### src/rtl/oam_dma_pkg.sv
// Shared constants and types for the OAM DMA engine.
//   DMA_REG_ADDR    : CPU register that starts a transfer and reads back its page
//   OAM_BASE        : CPU-visible base of sprite attribute memory
//   ECHO_FOLD_START : first source page that aliases work RAM through echo space
//   dma_state_t     : engine state encoding
//   fold_page()     : maps an echo-RAM source page onto the work-RAM page it mirrors
package oam_dma_pkg;

    localparam logic [15:0] DMA_REG_ADDR    = 16'hFF46;
    localparam logic [15:0] OAM_BASE        = 16'hFE00;
    localparam logic [7:0]  ECHO_FOLD_START = 8'hE0;

    typedef enum logic [1:0] {
        DMA_IDLE,
        DMA_START,
        DMA_XFER
    } dma_state_t;

    // Pages E0-FF mirror C0-DF, so reads are redirected 0x20 pages down.
    function automatic logic [7:0] fold_page(input logic [7:0] page);
        return (page >= ECHO_FOLD_START) ? (page - 8'h20) : page;
    endfunction

endpackage

### src/rtl/oam_dma_if.sv
// Bus bundle between the CPU / source memory / OAM and the DMA engine.
//   cpu_*      : register write/read port (write strobe one cycle, readback combinational)
//   src_*      : source read port, data returns one cycle after src_re
//   oam_*      : OAM byte write port, oam_addr is the byte index 0..NUM_BYTES-1
//   dma_active : high for the whole transfer
// slave is the engine side, master is the system side.
interface oam_dma_if;

    logic [15:0] cpu_addr;
    logic [7:0]  cpu_wdata;
    logic        cpu_we;
    logic        cpu_re;
    logic [7:0]  cpu_rdata;
    logic        cpu_sel;

    logic [15:0] src_addr;
    logic        src_re;
    logic [7:0]  src_rdata;

    logic [7:0]  oam_addr;
    logic [7:0]  oam_wdata;
    logic        oam_we;

    logic        dma_active;

    modport slave (
        input  cpu_addr, cpu_wdata, cpu_we, cpu_re, src_rdata,
        output cpu_rdata, cpu_sel, src_addr, src_re,
               oam_addr, oam_wdata, oam_we, dma_active
    );

    modport master (
        output cpu_addr, cpu_wdata, cpu_we, cpu_re, src_rdata,
        input  cpu_rdata, cpu_sel, src_addr, src_re,
               oam_addr, oam_wdata, oam_we, dma_active
    );

endinterface

### src/rtl/oam_dma.sv
// OAM DMA engine: a write of page XX to 0xFF46 copies XX00-XX9F into OAM,
// one byte per CYCLES_PER_BYTE clocks, after START_DELAY idle clocks.
//   clk   : system clock
//   reset : asynchronous, active-high
//   bus   : oam_dma_if.slave (CPU register port, source read port, OAM write port,
//           dma_active)
// Requires CYCLES_PER_BYTE >= 2, START_DELAY >= 1, NUM_BYTES <= 256.
module oam_dma
    import oam_dma_pkg::*;
#(
    parameter int unsigned NUM_BYTES       = 160,
    parameter int unsigned CYCLES_PER_BYTE = 4,
    parameter int unsigned START_DELAY     = 4
) (
    input  logic      clk,
    input  logic      reset,
    oam_dma_if.slave  bus
);

    localparam int unsigned PH_W  = (CYCLES_PER_BYTE > 1) ? $clog2(CYCLES_PER_BYTE) : 1;
    localparam int unsigned DLY_W = (START_DELAY > 1) ? $clog2(START_DELAY) : 1;

    localparam logic [PH_W-1:0]  PH_LAST  = PH_W'(CYCLES_PER_BYTE - 1);
    localparam logic [PH_W-1:0]  PH_WRITE = PH_W'(1);
    localparam logic [DLY_W-1:0] DLY_LAST = DLY_W'(START_DELAY - 1);
    localparam logic [7:0]       IDX_LAST = 8'(NUM_BYTES - 1);

    dma_state_t       state_q, state_d;
    logic [7:0]       reg_src_q, reg_src_d;
    logic [7:0]       page_q, page_d;
    logic [7:0]       idx_q, idx_d;
    logic [PH_W-1:0]  phase_q, phase_d;
    logic [DLY_W-1:0] delay_q, delay_d;

    logic trigger_c;
    logic sel_c;

    assign trigger_c = bus.cpu_we && (bus.cpu_addr == DMA_REG_ADDR);

    // Register readback is combinational so the CPU sees it in the read cycle.
    assign sel_c         = bus.cpu_re && (bus.cpu_addr == DMA_REG_ADDR);
    assign bus.cpu_sel   = sel_c;
    assign bus.cpu_rdata = sel_c ? reg_src_q : 8'h00;

    assign bus.dma_active = (state_q != DMA_IDLE);

    // State and counter registers.
    always_ff @(posedge clk or posedge reset) begin
        if (reset) begin
            state_q   <= DMA_IDLE;
            reg_src_q <= 8'h00;
            page_q    <= 8'h00;
            idx_q     <= 8'h00;
            phase_q   <= '0;
            delay_q   <= '0;
        end else begin
            state_q   <= state_d;
            reg_src_q <= reg_src_d;
            page_q    <= page_d;
            idx_q     <= idx_d;
            phase_q   <= phase_d;
            delay_q   <= delay_d;
        end
    end

    // Next state, counters and transfer strobes.
    always_comb begin
        state_d       = state_q;
        reg_src_d     = reg_src_q;
        page_d        = page_q;
        idx_d         = idx_q;
        phase_d       = phase_q;
        delay_d       = delay_q;
        bus.src_re    = 1'b0;
        bus.src_addr  = 16'h0000;
        bus.oam_we    = 1'b0;
        bus.oam_addr  = 8'h00;
        bus.oam_wdata = 8'h00;

        case (state_q)
            DMA_IDLE: ;
            DMA_START: begin
                if (delay_q == DLY_LAST) begin
                    state_d = DMA_XFER;
                    idx_d   = 8'h00;
                    phase_d = '0;
                end else begin
                    delay_d = delay_q + DLY_W'(1);
                end
            end
            DMA_XFER: begin
                if (phase_q == '0) begin
                    bus.src_re   = 1'b1;
                    bus.src_addr = {page_q, idx_q};
                end
                // Source data requested in phase 0 is on src_rdata now.
                if (phase_q == PH_WRITE) begin
                    bus.oam_we    = 1'b1;
                    bus.oam_addr  = idx_q;
                    bus.oam_wdata = bus.src_rdata;
                end
                if (phase_q == PH_LAST) begin
                    phase_d = '0;
                    if (idx_q == IDX_LAST) begin
                        state_d = DMA_IDLE;
                        idx_d   = 8'h00;
                    end else begin
                        idx_d = idx_q + 8'd1;
                    end
                end else begin
                    phase_d = phase_q + PH_W'(1);
                end
            end
            default: state_d = DMA_IDLE;
        endcase

        // A register write restarts from any state and cancels a same-cycle OAM write.
        if (trigger_c) begin
            state_d       = DMA_START;
            reg_src_d     = bus.cpu_wdata;
            page_d        = fold_page(bus.cpu_wdata);
            idx_d         = 8'h00;
            phase_d       = '0;
            delay_d       = '0;
            bus.oam_we    = 1'b0;
            bus.oam_wdata = 8'h00;
        end
    end

endmodule

### src/flat_wrapper.sv
// flat-port wrapper written by rule: the top's interface ports become plain ports
module oam_dma_flat import oam_dma_pkg::*;
#(
    parameter int unsigned NUM_BYTES       = 160,
    parameter int unsigned CYCLES_PER_BYTE = 4,
    parameter int unsigned START_DELAY     = 4
)
  (clk, reset, bus_cpu_addr, bus_cpu_wdata, bus_cpu_we, bus_cpu_re, bus_src_rdata, bus_cpu_rdata, bus_cpu_sel, bus_src_addr, bus_src_re, bus_oam_addr, bus_oam_wdata, bus_oam_we, bus_dma_active);
  oam_dma_if bus_i ();
  input  logic clk;
  input  logic reset;
  input wire logic [$bits(bus_i.cpu_addr)-1:0] bus_cpu_addr;
  input wire logic [$bits(bus_i.cpu_wdata)-1:0] bus_cpu_wdata;
  input wire logic [$bits(bus_i.cpu_we)-1:0] bus_cpu_we;
  input wire logic [$bits(bus_i.cpu_re)-1:0] bus_cpu_re;
  input wire logic [$bits(bus_i.src_rdata)-1:0] bus_src_rdata;
  output wire logic [$bits(bus_i.cpu_rdata)-1:0] bus_cpu_rdata;
  output wire logic [$bits(bus_i.cpu_sel)-1:0] bus_cpu_sel;
  output wire logic [$bits(bus_i.src_addr)-1:0] bus_src_addr;
  output wire logic [$bits(bus_i.src_re)-1:0] bus_src_re;
  output wire logic [$bits(bus_i.oam_addr)-1:0] bus_oam_addr;
  output wire logic [$bits(bus_i.oam_wdata)-1:0] bus_oam_wdata;
  output wire logic [$bits(bus_i.oam_we)-1:0] bus_oam_we;
  output wire logic [$bits(bus_i.dma_active)-1:0] bus_dma_active;
  assign bus_i.cpu_addr = bus_cpu_addr;
  assign bus_i.cpu_wdata = bus_cpu_wdata;
  assign bus_i.cpu_we = bus_cpu_we;
  assign bus_i.cpu_re = bus_cpu_re;
  assign bus_i.src_rdata = bus_src_rdata;
  assign bus_cpu_rdata = bus_i.cpu_rdata;
  assign bus_cpu_sel = bus_i.cpu_sel;
  assign bus_src_addr = bus_i.src_addr;
  assign bus_src_re = bus_i.src_re;
  assign bus_oam_addr = bus_i.oam_addr;
  assign bus_oam_wdata = bus_i.oam_wdata;
  assign bus_oam_we = bus_i.oam_we;
  assign bus_dma_active = bus_i.dma_active;
  oam_dma #(.NUM_BYTES(NUM_BYTES), .CYCLES_PER_BYTE(CYCLES_PER_BYTE), .START_DELAY(START_DELAY)) u_core (.clk(clk), .reset(reset), .bus(bus_i));
endmodule
### config.mk
export PLATFORM = asap7
export DESIGN_NAME = oam_dma_flat
export DESIGN_NICKNAME = d
export VERILOG_FILES = /design/src/rtl/oam_dma_pkg.sv /design/src/rtl/oam_dma_if.sv /design/src/rtl/oam_dma.sv /design/src/flat_wrapper.sv
export SDC_FILE = /design/constraint.sdc
export NUM_CORES = 1
export LEC_CHECK = 0
export ABC_AREA = 0
export BUFFER_PORTS_ARGS = -buffer_cell BUFx3_ASAP7_75t_R
export CELL_PAD_IN_SITES_DETAIL_PLACEMENT = 1
export CELL_PAD_IN_SITES_GLOBAL_PLACEMENT = 1
export CORE_MARGIN = 3
export CORE_UTILIZATION = 39
export CORNER = TC
export DETAILED_ROUTE_END_ITERATION = 12
export HOLD_SLACK_MARGIN = 5.0
export PLACE_DENSITY = 0.95
export SETUP_SLACK_MARGIN = 40.0
export SLEW_MARGIN = 20
export SYNTH_ARGS = -nofsm -noshare
export SYNTH_HDL_FRONTEND = slang
export SYNTH_SLANG_ARGS = --single-unit
### constraint.sdc
# times in ps, capacitances in fF
create_clock -name clk -period 460 [get_ports clk]
set_input_delay 46 -clock clk [delete_from_list [all_inputs] [get_ports clk]]
set_output_delay 46 -clock clk [all_outputs]
set_load 2 [all_outputs]
# --- After elaboration in Yosys (flattened, before gate mapping) ---
# Index checks and enable logic that the tools add are counted.
op_classes:
  n_reduce_logical: 11
  n_bitwise: 0
  div_mod_pow: 0
  n_mux: 31
  mul: 0
  addsub: 4
  order_cmp: 1
  shifts: 0
  eq_ne: 12
ops:
  columns: ["operator", "count"]
  rows:
  - ["$mux W8", 11]
  - ["$mux W16", 2]
  - ["$mux W2", 10]
  - ["$eq A16 B16 Y1 const B", 1]
  - ["$pmux W8 S2", 1]
  - ["$ne A3 B1 Y1 const B", 3]
  - ["$add A8 B1 Y8 const B", 1]
  - ["$eq A8 B8 Y1 const B", 1]
  - ["$ge A8 B8 Y1 const B", 1]
  - ["$sub A8 B6 Y8 const B", 1]
  - ["$eq A2 B2 Y1 const B", 3]
  - ["$pmux W2 S3", 1]
  - ["$mux W1", 5]
  - ["$add A2 B1 Y2 const B", 2]
  - ["$eq A2 B1 Y1 const B", 2]
  - ["$logic_not A2 Y1", 2]
  - ["$ne A2 B1 Y1 const B", 2]
  - ["$pmux W2 S2", 1]
  - ["$reduce_and A2 Y1", 2]
  - ["$reduce_and A4 Y1", 1]
  - ["$reduce_bool A2 Y1", 2]
  - ["$reduce_and A3 Y1", 1]
  - ["$reduce_bool A3 Y1", 1]
  - ["$logic_and A1 B1 Y1", 2]
totals:
  latch_bits: 0
  mem_bits_ro: 0
  reg_bits: 30
  out_inout_bits: 44
  ram_bits: 0
  mem_count: 0
  elab_cells: 65
  input_bits: 36

# --- Longest topological paths before layout ---
# Gate-level depths: netlist of the first run.
depth:
  word_depth: 5
  ltp_mapped: 6
  mapped_depth_nobuf: 5

# --- Least setup slack after synthesis of the first run ---
# OpenSTA, ideal clock, no wires.
synth_path:
  kind: "flip-flop to output port"
  startpoint: "register u_core.state_q[1]"
  endpoint: "output port bus_oam_wdata[4]"
  arrival_ps: 243.7
  stages_incl_launch_ff: 6
  path_slack_ps: 170.3
  required_ps: 414.0
  path_cell_list: "DFFASRHQNx1 -> INVx1 -> AND2x2 -> AND3x1 -> BUFx2 -> AND3x1"
synth_via:
  elab_chain_cells: 3
synth_rtl:
  columns: ["item", "line", "source"]
  rows:
  - ["start, declared", "oam_dma.sv:28", "dma_state_t state_q, state_d;"]
  - ["start signal, assigned", "oam_dma.sv:57", "state_q <= state_d;"]
  - ["$eq A2 B2 Y1", "oam_dma.sv:80", "case (state_q)"]
  - ["$mux W8", "oam_dma.sv:80", null]
  - ["$mux W8", "oam_dma.sv:118", "if (trigger_c) begin"]
  - ["end, declared", "flat_wrapper.sv:22", "output wire logic [$bits(bus_i.oam_wdata)-1:0] bus_oam_wdata;"]
# No other way between the ends.

# --- Worst setup path after layout of the first run ---
layout_path:
  startpoint: "register u_core.state_q[1]"
  endpoint: "output port bus_src_addr[14]"
layout_via:
  elab_chain_cells: 2
layout_rtl:
  columns: ["item", "line", "source"]
  rows:
  - ["$eq A2 B2 Y1", "oam_dma.sv:80", null]
  - ["$mux W16", "oam_dma.sv:80", null]
  - ["end, declared", "flat_wrapper.sv:19", "output wire logic [$bits(bus_i.src_addr)-1:0] bus_src_addr;"]
# No other way between the ends.

==> impl_results.md, run 1 <==
- Mean Syn Cell Area: between 0.1 and 0.15 um^2
- Final Cycle Share: roughly 84%
- Critical path arrival: roughly 340 ps
- Critical Path Start Type: flip-flop
- Final Critical Period: a little under 400 ps
- Die Area: 190 um^2
- Root Driver: BUFx2
- Via/cell ratio: a little over 6
- Pleak: approximately 33 nW
- Ys Warns: 1
- Req. time, crit path: 414 ps
- Final ANT Viol Nets: 0
- RSZ-0062 raised after global routing: no
- Total gr overflow: 0
- WL/cell: around 2.2 um
- Largest cells by area after synthesis: DFFASRHQNx1 37%, NOR2x1 9.6%, OA21x2 9.1%
- All-layer global routing usage: between 4 and 5%
- Detail Placement HPWL: roughly 650 um
- Global-route wire length before repair: ~1100 um
- Cell Int Power: between 0.00005 and 0.00006 W
- IO Count: 80
- Clock buffer depth: 2
- # rows: 27
- Die Y: around 14 um
- Vias: between 2000 and 2500
- Final setup viols: 0
- Ratio of cells with drive above 1 in the final layout: approximately 45%
- Area growth, synth to finish: 41.2%
- Largest net degree at the start of global routing: 24
- Share of the synthesized area in the top cell type: between 30% and 40%
- Starting density of the core: around two fifths
- Die W: roughly 14 um
- Drt pass-1 iters: 4
- Post-synthesis sequential area ratio: between 30% and 40%
- CP Capture Type: output pin
- Max Clk Rate: 2.60 GHz
- Max FO, Critical Path: 12
- Layout Nets: ~340
- Final slew viol count: 0
- Max Cap Viol: 0
- Clock slew at reported path FFs: between 40 and 50 ps
- Final Hold Viols: 0
- CTS buffer count: 3
- Sw frac: 32.5%
- NetSw: about 0.000026 W
- Measured slew at the worst slew-check pin: about 200 ps
- Routability Congestion: ~0.54
- Clock network fraction of total power: between 30 and 40%
- VDD IR-drop max: approximately 0.87 mV
- Setup TNS: 0 ps
- Hold wc startpoint: bus_cpu_wdata[0]
- Wirelength, routed: between 700 and 800 um
- Outcome: finished, final reports clean
- Clock Sinks: 23
- Cell accounting for the most synthesized area: DFFASRHQNx1
- N_diodes: 0
- DRC Markers: 0
- Clk Latency, worst-skew pair: between 50 and 60 ps
- # H-tree levels: 1
- Reg power frac: between 40 and 50%
- CTS resizes: 0
- Rel. slew slack: between 30% and 40%
- Logic pwr share: 16.3%
- Hold Slack: approximately 23 ps
- Worst reg2reg path startpoint: u_core.phase_q[1]
- Yosys cell types: 27
- Vias in the first global route: 2065
- Post-synthesis register bit count: 23
- Worst Skew: approximately 5.4 ps
- CP Class: reg -> out
- # fillers: between 400 and 500
- Cell area after synthesis: around 24 um^2
- TritonCTS clock tree: built
- Syn Inst Count: between 150 and 200
- Hold Crit Class: in -> reg
- FF-to-FF setup slack: 163 ps
- First DRT Iteration DRCs: 36
- Critical path origin: u_core.state_q[1]
- IO Port Bufs: 79
- Power Density: roughly 2400 mW/mm^2
- CORE AREA: 56.3 um^2
==> final timing paths <==
kind,to,cells after the start
max,bus_src_addr[14],5
min reg2reg,u_core.reg_src_q[5],2
max reg2reg,u_core.idx_q[2],5
min,u_core.page_q[0],3
min in group asynchronous,u_core.page_q[3],2
max in group asynchronous,u_core.phase_q[1],2
==> through the flow <==
stage	utilization [%]	power, W	std cells	worst slack, ps	cell area, um^2
after floorplan	-	0.0000430	216	170	24.6
after global placement	57.7	0.0000509	342	147	32.5
after detailed placement	57.7	0.0000510	342	140	32.5
after CTS	58.2	0.0000779	346	74.8	32.8
after global routing	59.3	0.0000822	354	57.8	33.4
final	59.3	0.0000786	354	75.1	33.4
==> flip-flops by register name, summed over array words and instances (netlist names) <==
name	count
u_core.idx_q	8
u_core.page_q	8
u_core.delay_q	2
u_core.phase_q	2
u_core.state_q	2
u_core.reg_src_q	1
==> area by class of cell <==
class	instances	area, um^2	area share, %
Multi-Input combinational cell	138	13.1	39.4
Inverter	24	1.05	3.15
Tie cell	23	1.01	3.01
Timing Repair Buffer	88	7.58	22.7
Tap cell	54	1.57	4.72
Sequential cell	23	8.72	26.1
Clock inverter	1	0.0875	0.262
Clock buffer	3	0.219	0.655
==> logic make-up after synthesis <==
family,count (synthesis),synth area share [%]
compound gates,33,14.9
buf+inv,32,7.34
other cells,1,0.185
flops,23,36.9
simple gates,105,40.7
==> power groups by stage <==
stage / sequential [W] / clock, W / combinational, W
final: 0.0000379 / 0.0000279 / 0.0000128
after global routing: 0.0000379 / 0.0000308 / 0.0000135
after CTS: 0.0000379 / 0.0000284 / 0.0000116
after detailed placement: 0.0000395 / 0 / 0.0000115
after global placement: 0.0000395 / 0 / 0.0000114
after floorplan: 0.0000394 / 0 / 0.00000352
==> synthesized netlist by cell type <==
library cell,instances
AND5x1,3
AND3x1,23
OA21x2,21
OAI21x1,1
BUFx2,5
BUFx6f,1
OR4x1,2
AO221x1,1
NAND2x1,17
OR3x2,1
AO21x1,3
NOR2x1,26
OR5x1,1
OA211x2,2
AND4x1,10
OR5x2,1
OR2x2,2
TIEHIx1,1
NAND3x1,1
INVx1,24
BUFx3,2
DFFASRHQNx1,23
AOI21x1,3
AO221x2,1
AO32x1,1
AND2x2,14
OR3x1,4
==> layer usage <==
layer	track usage [%]	up-vias	wire length, um
M7	0	-	0
M6	0	0	0
M5	2.69	0	72
M4	3.92	48	132
M3	8.87	151	346
M2	7.68	1107	229
M1	-	846	-
==> placed cells by master, fill, tap and decap left out, types with 2 or more instances in the layout <==
cell type / count
OR2x2: 2
AND4x1: 10
INVx1: 24
AND3x1: 23
AND2x2: 14
AOI21x1: 3
OA21x2: 21
AND5x1: 3
OA211x2: 2
OR3x1: 4
OR4x1: 2
DFFASRHQNx1: 23
BUFx3: 80
AO21x1: 3
NOR2x1: 26
BUFx2: 11
TIEHIx1: 23
NAND2x1: 17
==> critical path: stages, from the launching register on <==
cell and delay [ps]:
DFFASRHQNx1 80, INVx1 30, AND3x1 42, NAND2x1 75, NOR2x1 28, BUFx3 27
==> timing repair <==
action | 4_1_cts | 5_1_grt
endpoints found under the hold margin | 0 | 8
setup buffers | 0 | 0
hold buffers | 0 | 8
Power figures use the tool's default switching activity.
==> inputs of run 2 (changes only) <==
- CORE_UTILIZATION: 39 -> 36
- PLACE_DENSITY: 0.95 -> 0.91
- clock period: 460 -> 380 ps (I/O delays scaled with it)
==> impl_results.md, run 2 (synthesis gave the netlist of run 1 again) <==
- Area growth, synth to finish: 43.1%
- FF-to-FF setup slack: 74 ps (-89 ps)
- Vias in the first global route: 2032 (-1.6%)
- Die W: 14.1 um (+2.3%)
- CTS buffer count: 3 (unchanged)
- Final Cycle Share: around 87%
- Hold Crit Class: in -> reg
- Clock slew at reported path FFs: 41 ps (-3 ps)
- CP Class: reg -> out
- Critical Path Start Type: flip-flop
- Placed Cells: 346 (+1.2%)
- Setup TNS: 0 ps (unchanged)
- WL/cell: 2.15 um (-2.6%)
- CORE AREA: 63.0 um^2 (+12%)
- Root Driver: BUFx2
- Largest net degree at the start of global routing: 24 (unchanged)
- Vias: 2142 (-0.46%)
- Worst path cell trace: INVx2, AND2x2, AND3x4, AND3x1, BUFx3
- Final slew viol count: 0 (unchanged)
- Slowest CP cell: DFFASRHQNx1
- Most frequent cells in the layout: 80 x BUFx3, 26 x NOR2x1, 23 x INVx1, 23 x DFFASRHQNx1, 23 x TIEHIx1
- TritonCTS clock tree: built
- # H-tree levels: 1 (unchanged)
- Via/cell ratio: 5.98 (-1.6%)
- Final Critical Period: about 330 ps
- Worst Skew: 4.28 ps (-1.13 ps)
- Total gr overflow: 0 (unchanged)
- Global-route wire length before repair: 1150 um (+1.6%)
- RSZ-0062 raised after global routing: yes
- Measured slew at the worst slew-check pin: 196 ps (-8.29 ps)
- Commonest non-fill, non-tap cell in the layout: BUFx3
- Critical path origin: u_core.state_q[1]
- GR Layer Usage M3: 8.14% (-0.73 points)
- Max FO, Critical Path: 15 (+3)
- Largest regs: u_core.idx_q (8), u_core.page_q (8)
- Layout Nets: 337 (unchanged)
- Post-Layout Cell Count: 358 (+1.1%)
- M2 Use GR: 8.08% (+0.40 points)
- Hold wc startpoint: bus_cpu_wdata[1]
- First DRT Iteration DRCs: 48 (+33%)
- Power Density: 3050 mW/mm^2 (+30%)
- Final ANT Viol Nets: 0 (unchanged)
- Wirelength, routed: 769 um (-1.5%)
- Starting density of the core: 37.5% (-4.5 points)
- Detail Placement HPWL: 647 um (-0.84%)
- Clock Sinks: 23 (unchanged)
- Max Clk Rate: around 3.0 GHz
- Final setup viols: 0 (unchanged)
- Worst stage delay on the critical path: 84 ps (+4 ps)
- CP Capture Point: bus_oam_wdata[4]
- Top Usage Layer GRT: M3
- Die Area: 199 um^2 (+4.7%)
- Max Cap Viol: 0 (unchanged)
- Die Y: 14.1 um (+2.3%)
- Outcome: finished, final reports clean
- Ratio of cells with drive above 1 in the final layout: 46.0% (+1.3 points)
- Total power: 0.000103 W (+31%)
- # rows: 29 (+7.4%)
- Critical path arrival: 291 ps (-48 ps)
- Reg-to-reg endpoint: u_core.idx_q[2]
- DRC Markers: 0 (unchanged)
- Reg2reg path depth: 5 (unchanged)
- M4 GRT Util: 4.55% (+0.63 points)
- IO Count: 80 (unchanged)
- Req. time, crit path: 342 ps (-72 ps)
- VDD IR-drop max: 1.19 mV (+37%)
- CP Capture Type: output pin
- Rel. slew slack: 38.9% (+2.6 points)
- Clock buffer depth: 2 (unchanged)
- Routability Congestion: 0.554 (+2.7%)
- Clk Latency, worst-skew pair: 50 ps (-2 ps)
- IO Port Bufs: 79 (unchanged)
- N_diodes: 0 (unchanged)
- Drt pass-1 iters: 2 (-2)
- Pleak: 33.9 nW (+1.7%)
- Final Hold Viols: 0 (unchanged)
- Worst reg2reg path startpoint: u_core.phase_q[1]
- All-layer global routing usage: 4.60% (-0.090 points)
==> run 2: worst min-delay path by stage <==
stage | end | slack, ps | depth (start not counted)
2_1_floorplan | u_core.page_q[0] | 49 | 1
3_3_place_gp | u_core.page_q[1] | 64 | 2
3_5_place_dp | u_core.page_q[1] | 64 | 2
4_1_cts | u_core.page_q[1] | 17 | 3
5_1_grt | u_core.page_q[0] | 15 | 3
6_report | u_core.page_q[1] | 18 | 3
==> run 2: stage by stage <==
step / hold slack [ps] / instance area (um^2) / worst slack (ps) / util (%)
4_1_cts: 16.7 / 33.8 / 41.1 / 53.6
3_3_place_gp: 64.0 / 32.6 / 73.6 / 51.7
3_5_place_dp: 64.0 / 32.6 / 66.2 / 51.7
6_report: 17.8 / 33.8 / 51.2 / 53.7
5_1_grt: 14.9 / 33.8 / 37.7 / 53.7
2_1_floorplan: 48.7 / 24.6 / 98.3 / -
==> run 2: timing repair <==
action | in CTS | in global routing
pin swaps | 1 | 0
gates resized for setup | 4 | 1
setup buffers | 0 | 0
hold buffers | 8 | 0
setup endpoints to repair | 26 | 20
hold endpoints to repair | 8 | 0
==> run 2: final cells by class <==
cell class                      count  area [um^2]
Inverter                           24         1.06
Fill cell                         502         29.2
Clock buffer                        4        0.423
Tie cell                           23         1.01
Sequential cell                    23         8.72
Tap cell                           58         1.69
Multi-Input combinational cell    138         13.3
Timing Repair Buffer               88         7.58
==> run 2: worst max-delay path: cells and delay by family (launching register included) <==
| family | cells | cell delay, ps |
|---|---|---|
| buffers and inverters | 2 | 45 |
| and+or+nand+nor | 3 | 109 |
| DFF | 1 | 84 |
==> run 2: where the power goes <==
group	internal, W	switching [W]	leakage [nW]
clock	0.0000192	0.0000227	0.512
sequential	0.0000459	0.0000000620	3.76
combinational	0.00000882	0.00000656	29.6
==> run 2: metal layers <==
layer | share of wire (%) | wire [um]
M2 | 30 | 229
M3 | 43 | 331
M4 | 18 | 142
M5 | 8.5 | 65
M6 | 0 | 0
M7 | 0 | 0
==> inputs of run 3 (changes only) <==
- CELL_PAD_IN_SITES_DETAIL_PLACEMENT: 1 -> 0
==> impl_results.md, run 3 (synthesis gave the netlist of run 1 again) <==
- Outcome: finished, final reports clean
- Max Cap Viol: 0 (unchanged)
- Finished Cell Area: 34.1 um^2 (+0.73%)
- Global-route wire length before repair: 1080 um (-6.5%)
- Pleak: 34.5 nW (+1.7%)
- Post-Layout Cell Count: 361 (+0.84%)
- Placed Cells: 346 (unchanged)
- IO Count: 80 (unchanged)
- Layout Nets: 340 (+0.89%)
- Max Clk Rate: 3.10 GHz (+2.1%)
- Req. time, crit path: 342 ps (about the same)
- CP Class: reg -> out
- Worst Skew: 4.64 ps (+0.358 ps)
- N_diodes: 0 (unchanged)
- Detail Placement HPWL: 605 um (-6.5%)
- Clk Latency, worst-skew pair: 51 ps (about the same)
- Final Cycle Share: 84.8% (-1.7 points)
- Via/cell ratio: 6.02 (+0.60%)
- Commonest non-fill, non-tap cell in the layout: BUFx3
- Die Area: 199 um^2 (unchanged)
- Routability Congestion: 0.554 (unchanged)
- Hold wc startpoint: bus_cpu_wdata[4]
- Final slew viol count: 0 (unchanged)
- Rel. slew slack: 36.4% (-2.5 points)
- TritonCTS clock tree: built
- Root Driver: BUFx2
- IO Port Bufs: 79 (unchanged)
- Most frequent cells in the layout: 83 x BUFx3, 26 x NOR2x1, 24 x INVx1, 23 x DFFASRHQNx1, 23 x TIEHIx1
- Setup TNS: 0 ps (unchanged)
- WL/cell: 2.03 um (-5.3%)
- Vias: 2173 (+1.4%)
- Die W: 14.1 um (unchanged)
- Critical path arrival: 284 ps (-7 ps)
- Reg area: 8.72 um^2 (unchanged)
- All-layer global routing usage: 4.34% (-0.26 points)
- Slack of the critical path: 57.9 ps (+6.65 ps)
- Multi-input gate area: 13.3 um^2 (unchanged)
- Total power: 0.000104 W (+0.74%)
- Drt pass-1 iters: 2 (unchanged)
- CTS buffer count: 3 (unchanged)
- Pre-CTS WS: 69.6 ps (+3.47 ps)
- Clock slew at reported path FFs: 43 ps (+2 ps)
- Die Y: 14.1 um (unchanged)
- Largest net degree at the start of global routing: 24 (unchanged)
- Measured slew at the worst slew-check pin: 204 ps (+8.01 ps)
- Clock Sinks: 23 (unchanged)
- Critical Path Start Type: flip-flop
- First DRT Iteration DRCs: 76 (+58%)
- Wirelength, routed: 734 um (-4.6%)
- Reg-to-reg endpoint: u_core.idx_q[2]
- Final setup viols: 0 (unchanged)
- VDD IR-drop max: 1.13 mV (-4.4%)
- Power Density: 3050 mW/mm^2 (about the same)
- CORE AREA: 63.0 um^2 (unchanged)
- Total gr overflow: 0 (unchanged)
- Final Hold Viols: 0 (unchanged)
- Area growth, synth to finish: 44.1%
- Ratio of cells with drive above 1 in the final layout: 46.2% (+0.20 points)
- # fillers: 370 (-26%)
- Worst reg2reg path startpoint: u_core.phase_q[1]
- Post-DP Area: 32.6 um^2 (unchanged)
- Largest regs: u_core.idx_q (8), u_core.page_q (8)
- Final ANT Viol Nets: 0 (unchanged)
- CP Capture Type: output pin
- Reg2reg path depth: 5 (unchanged)
- FF-to-FF setup slack: 75 ps (about the same)
- Final Critical Period: 322 ps (-6.65 ps)
- DRC Markers: 0 (unchanged)
- Max FO, Critical Path: 15 (unchanged)
- Clock buffer depth: 2 (unchanged)
- Starting density of the core: 37.5% (unchanged)
- Hold Path Stages: 3 (unchanged)
- # H-tree levels: 1 (unchanged)
- RSZ-0062 raised after global routing: no
- Hold Crit Class: in -> reg
- # rows: 29 (unchanged)
- Hold Path End: u_core.page_q[4]
- Vias in the first global route: 2039 (+0.34%)
run 3: changes by cell type in the layout (fill, tap and decap cells not counted), sizes merged:
cell,delta
BUF,+3
run 3: layout make-up:
| type | count | area share (%) |
|---|---|---|
| tie cells | 23 | 2.95 |
| well taps | 58 | 4.97 |
| multi-input cells | 138 | 39.1 |
| clock buffers | 4 | 1.24 |
| flip-flops and latches | 23 | 25.6 |
| inverters | 24 | 3.08 |
| repair buffers | 91 | 23.0 |
run 3: metal layers:
layer	wire, um	share of wire, %	vias to the layer above	track usage, %
M7	0	0	-	0
M6	0	0	0	0
M2	217	30	1135	7.12
M1	-	-	852	-
M3	305	42	134	7.64
M4	144	20	52	4.55
M5	67	9.1	0	2.32
run 3: repair_timing:
item                                    CTS  global route
hold buffers                              8             0
resized for setup                         2             2
endpoints found under the hold margin     8             0
setup buffers                             1             2
pin swaps                                 0             1
endpoints found under the setup margin   26            26
run 3: metrics by stage:
stage	util, %	hold slack (ps)
3_5_place_dp	51.7	64.0
4_1_cts	53.6	15.3
6_report	54.1	15.7
3_3_place_gp	51.7	64.0
5_1_grt	54.1	13.2
2_1_floorplan	-	48.7
run 3: worst max-delay path by stage:
stage	end	cells past startpoint	startpoint
5_1_grt	bus_oam_wdata[0]	5	u_core.state_q[1]
6_report	bus_oam_wdata[1]	5	u_core.state_q[1]
3_3_place_gp	bus_src_addr[9]	5	u_core.state_q[1]
2_1_floorplan	bus_oam_wdata[4]	5	u_core.state_q[1]
4_1_cts	bus_oam_wdata[7]	5	u_core.state_q[1]
3_5_place_dp	bus_src_addr[15]	5	u_core.state_q[1]
run 3: critical path, cell delays in order, from the launching register on:
cell,delay (ps)
DFFASRHQNx1,69
INVx1,29
AND2x2,42
AND3x4,43
AND3x1,28
BUFx3,20
run 3: power breakdown:
part           internal (W)  switching (W)
logic            0.00000882     0.00000654
registers         0.0000458   0.0000000548
clock network     0.0000192      0.0000235
total             0.0000739      0.0000301
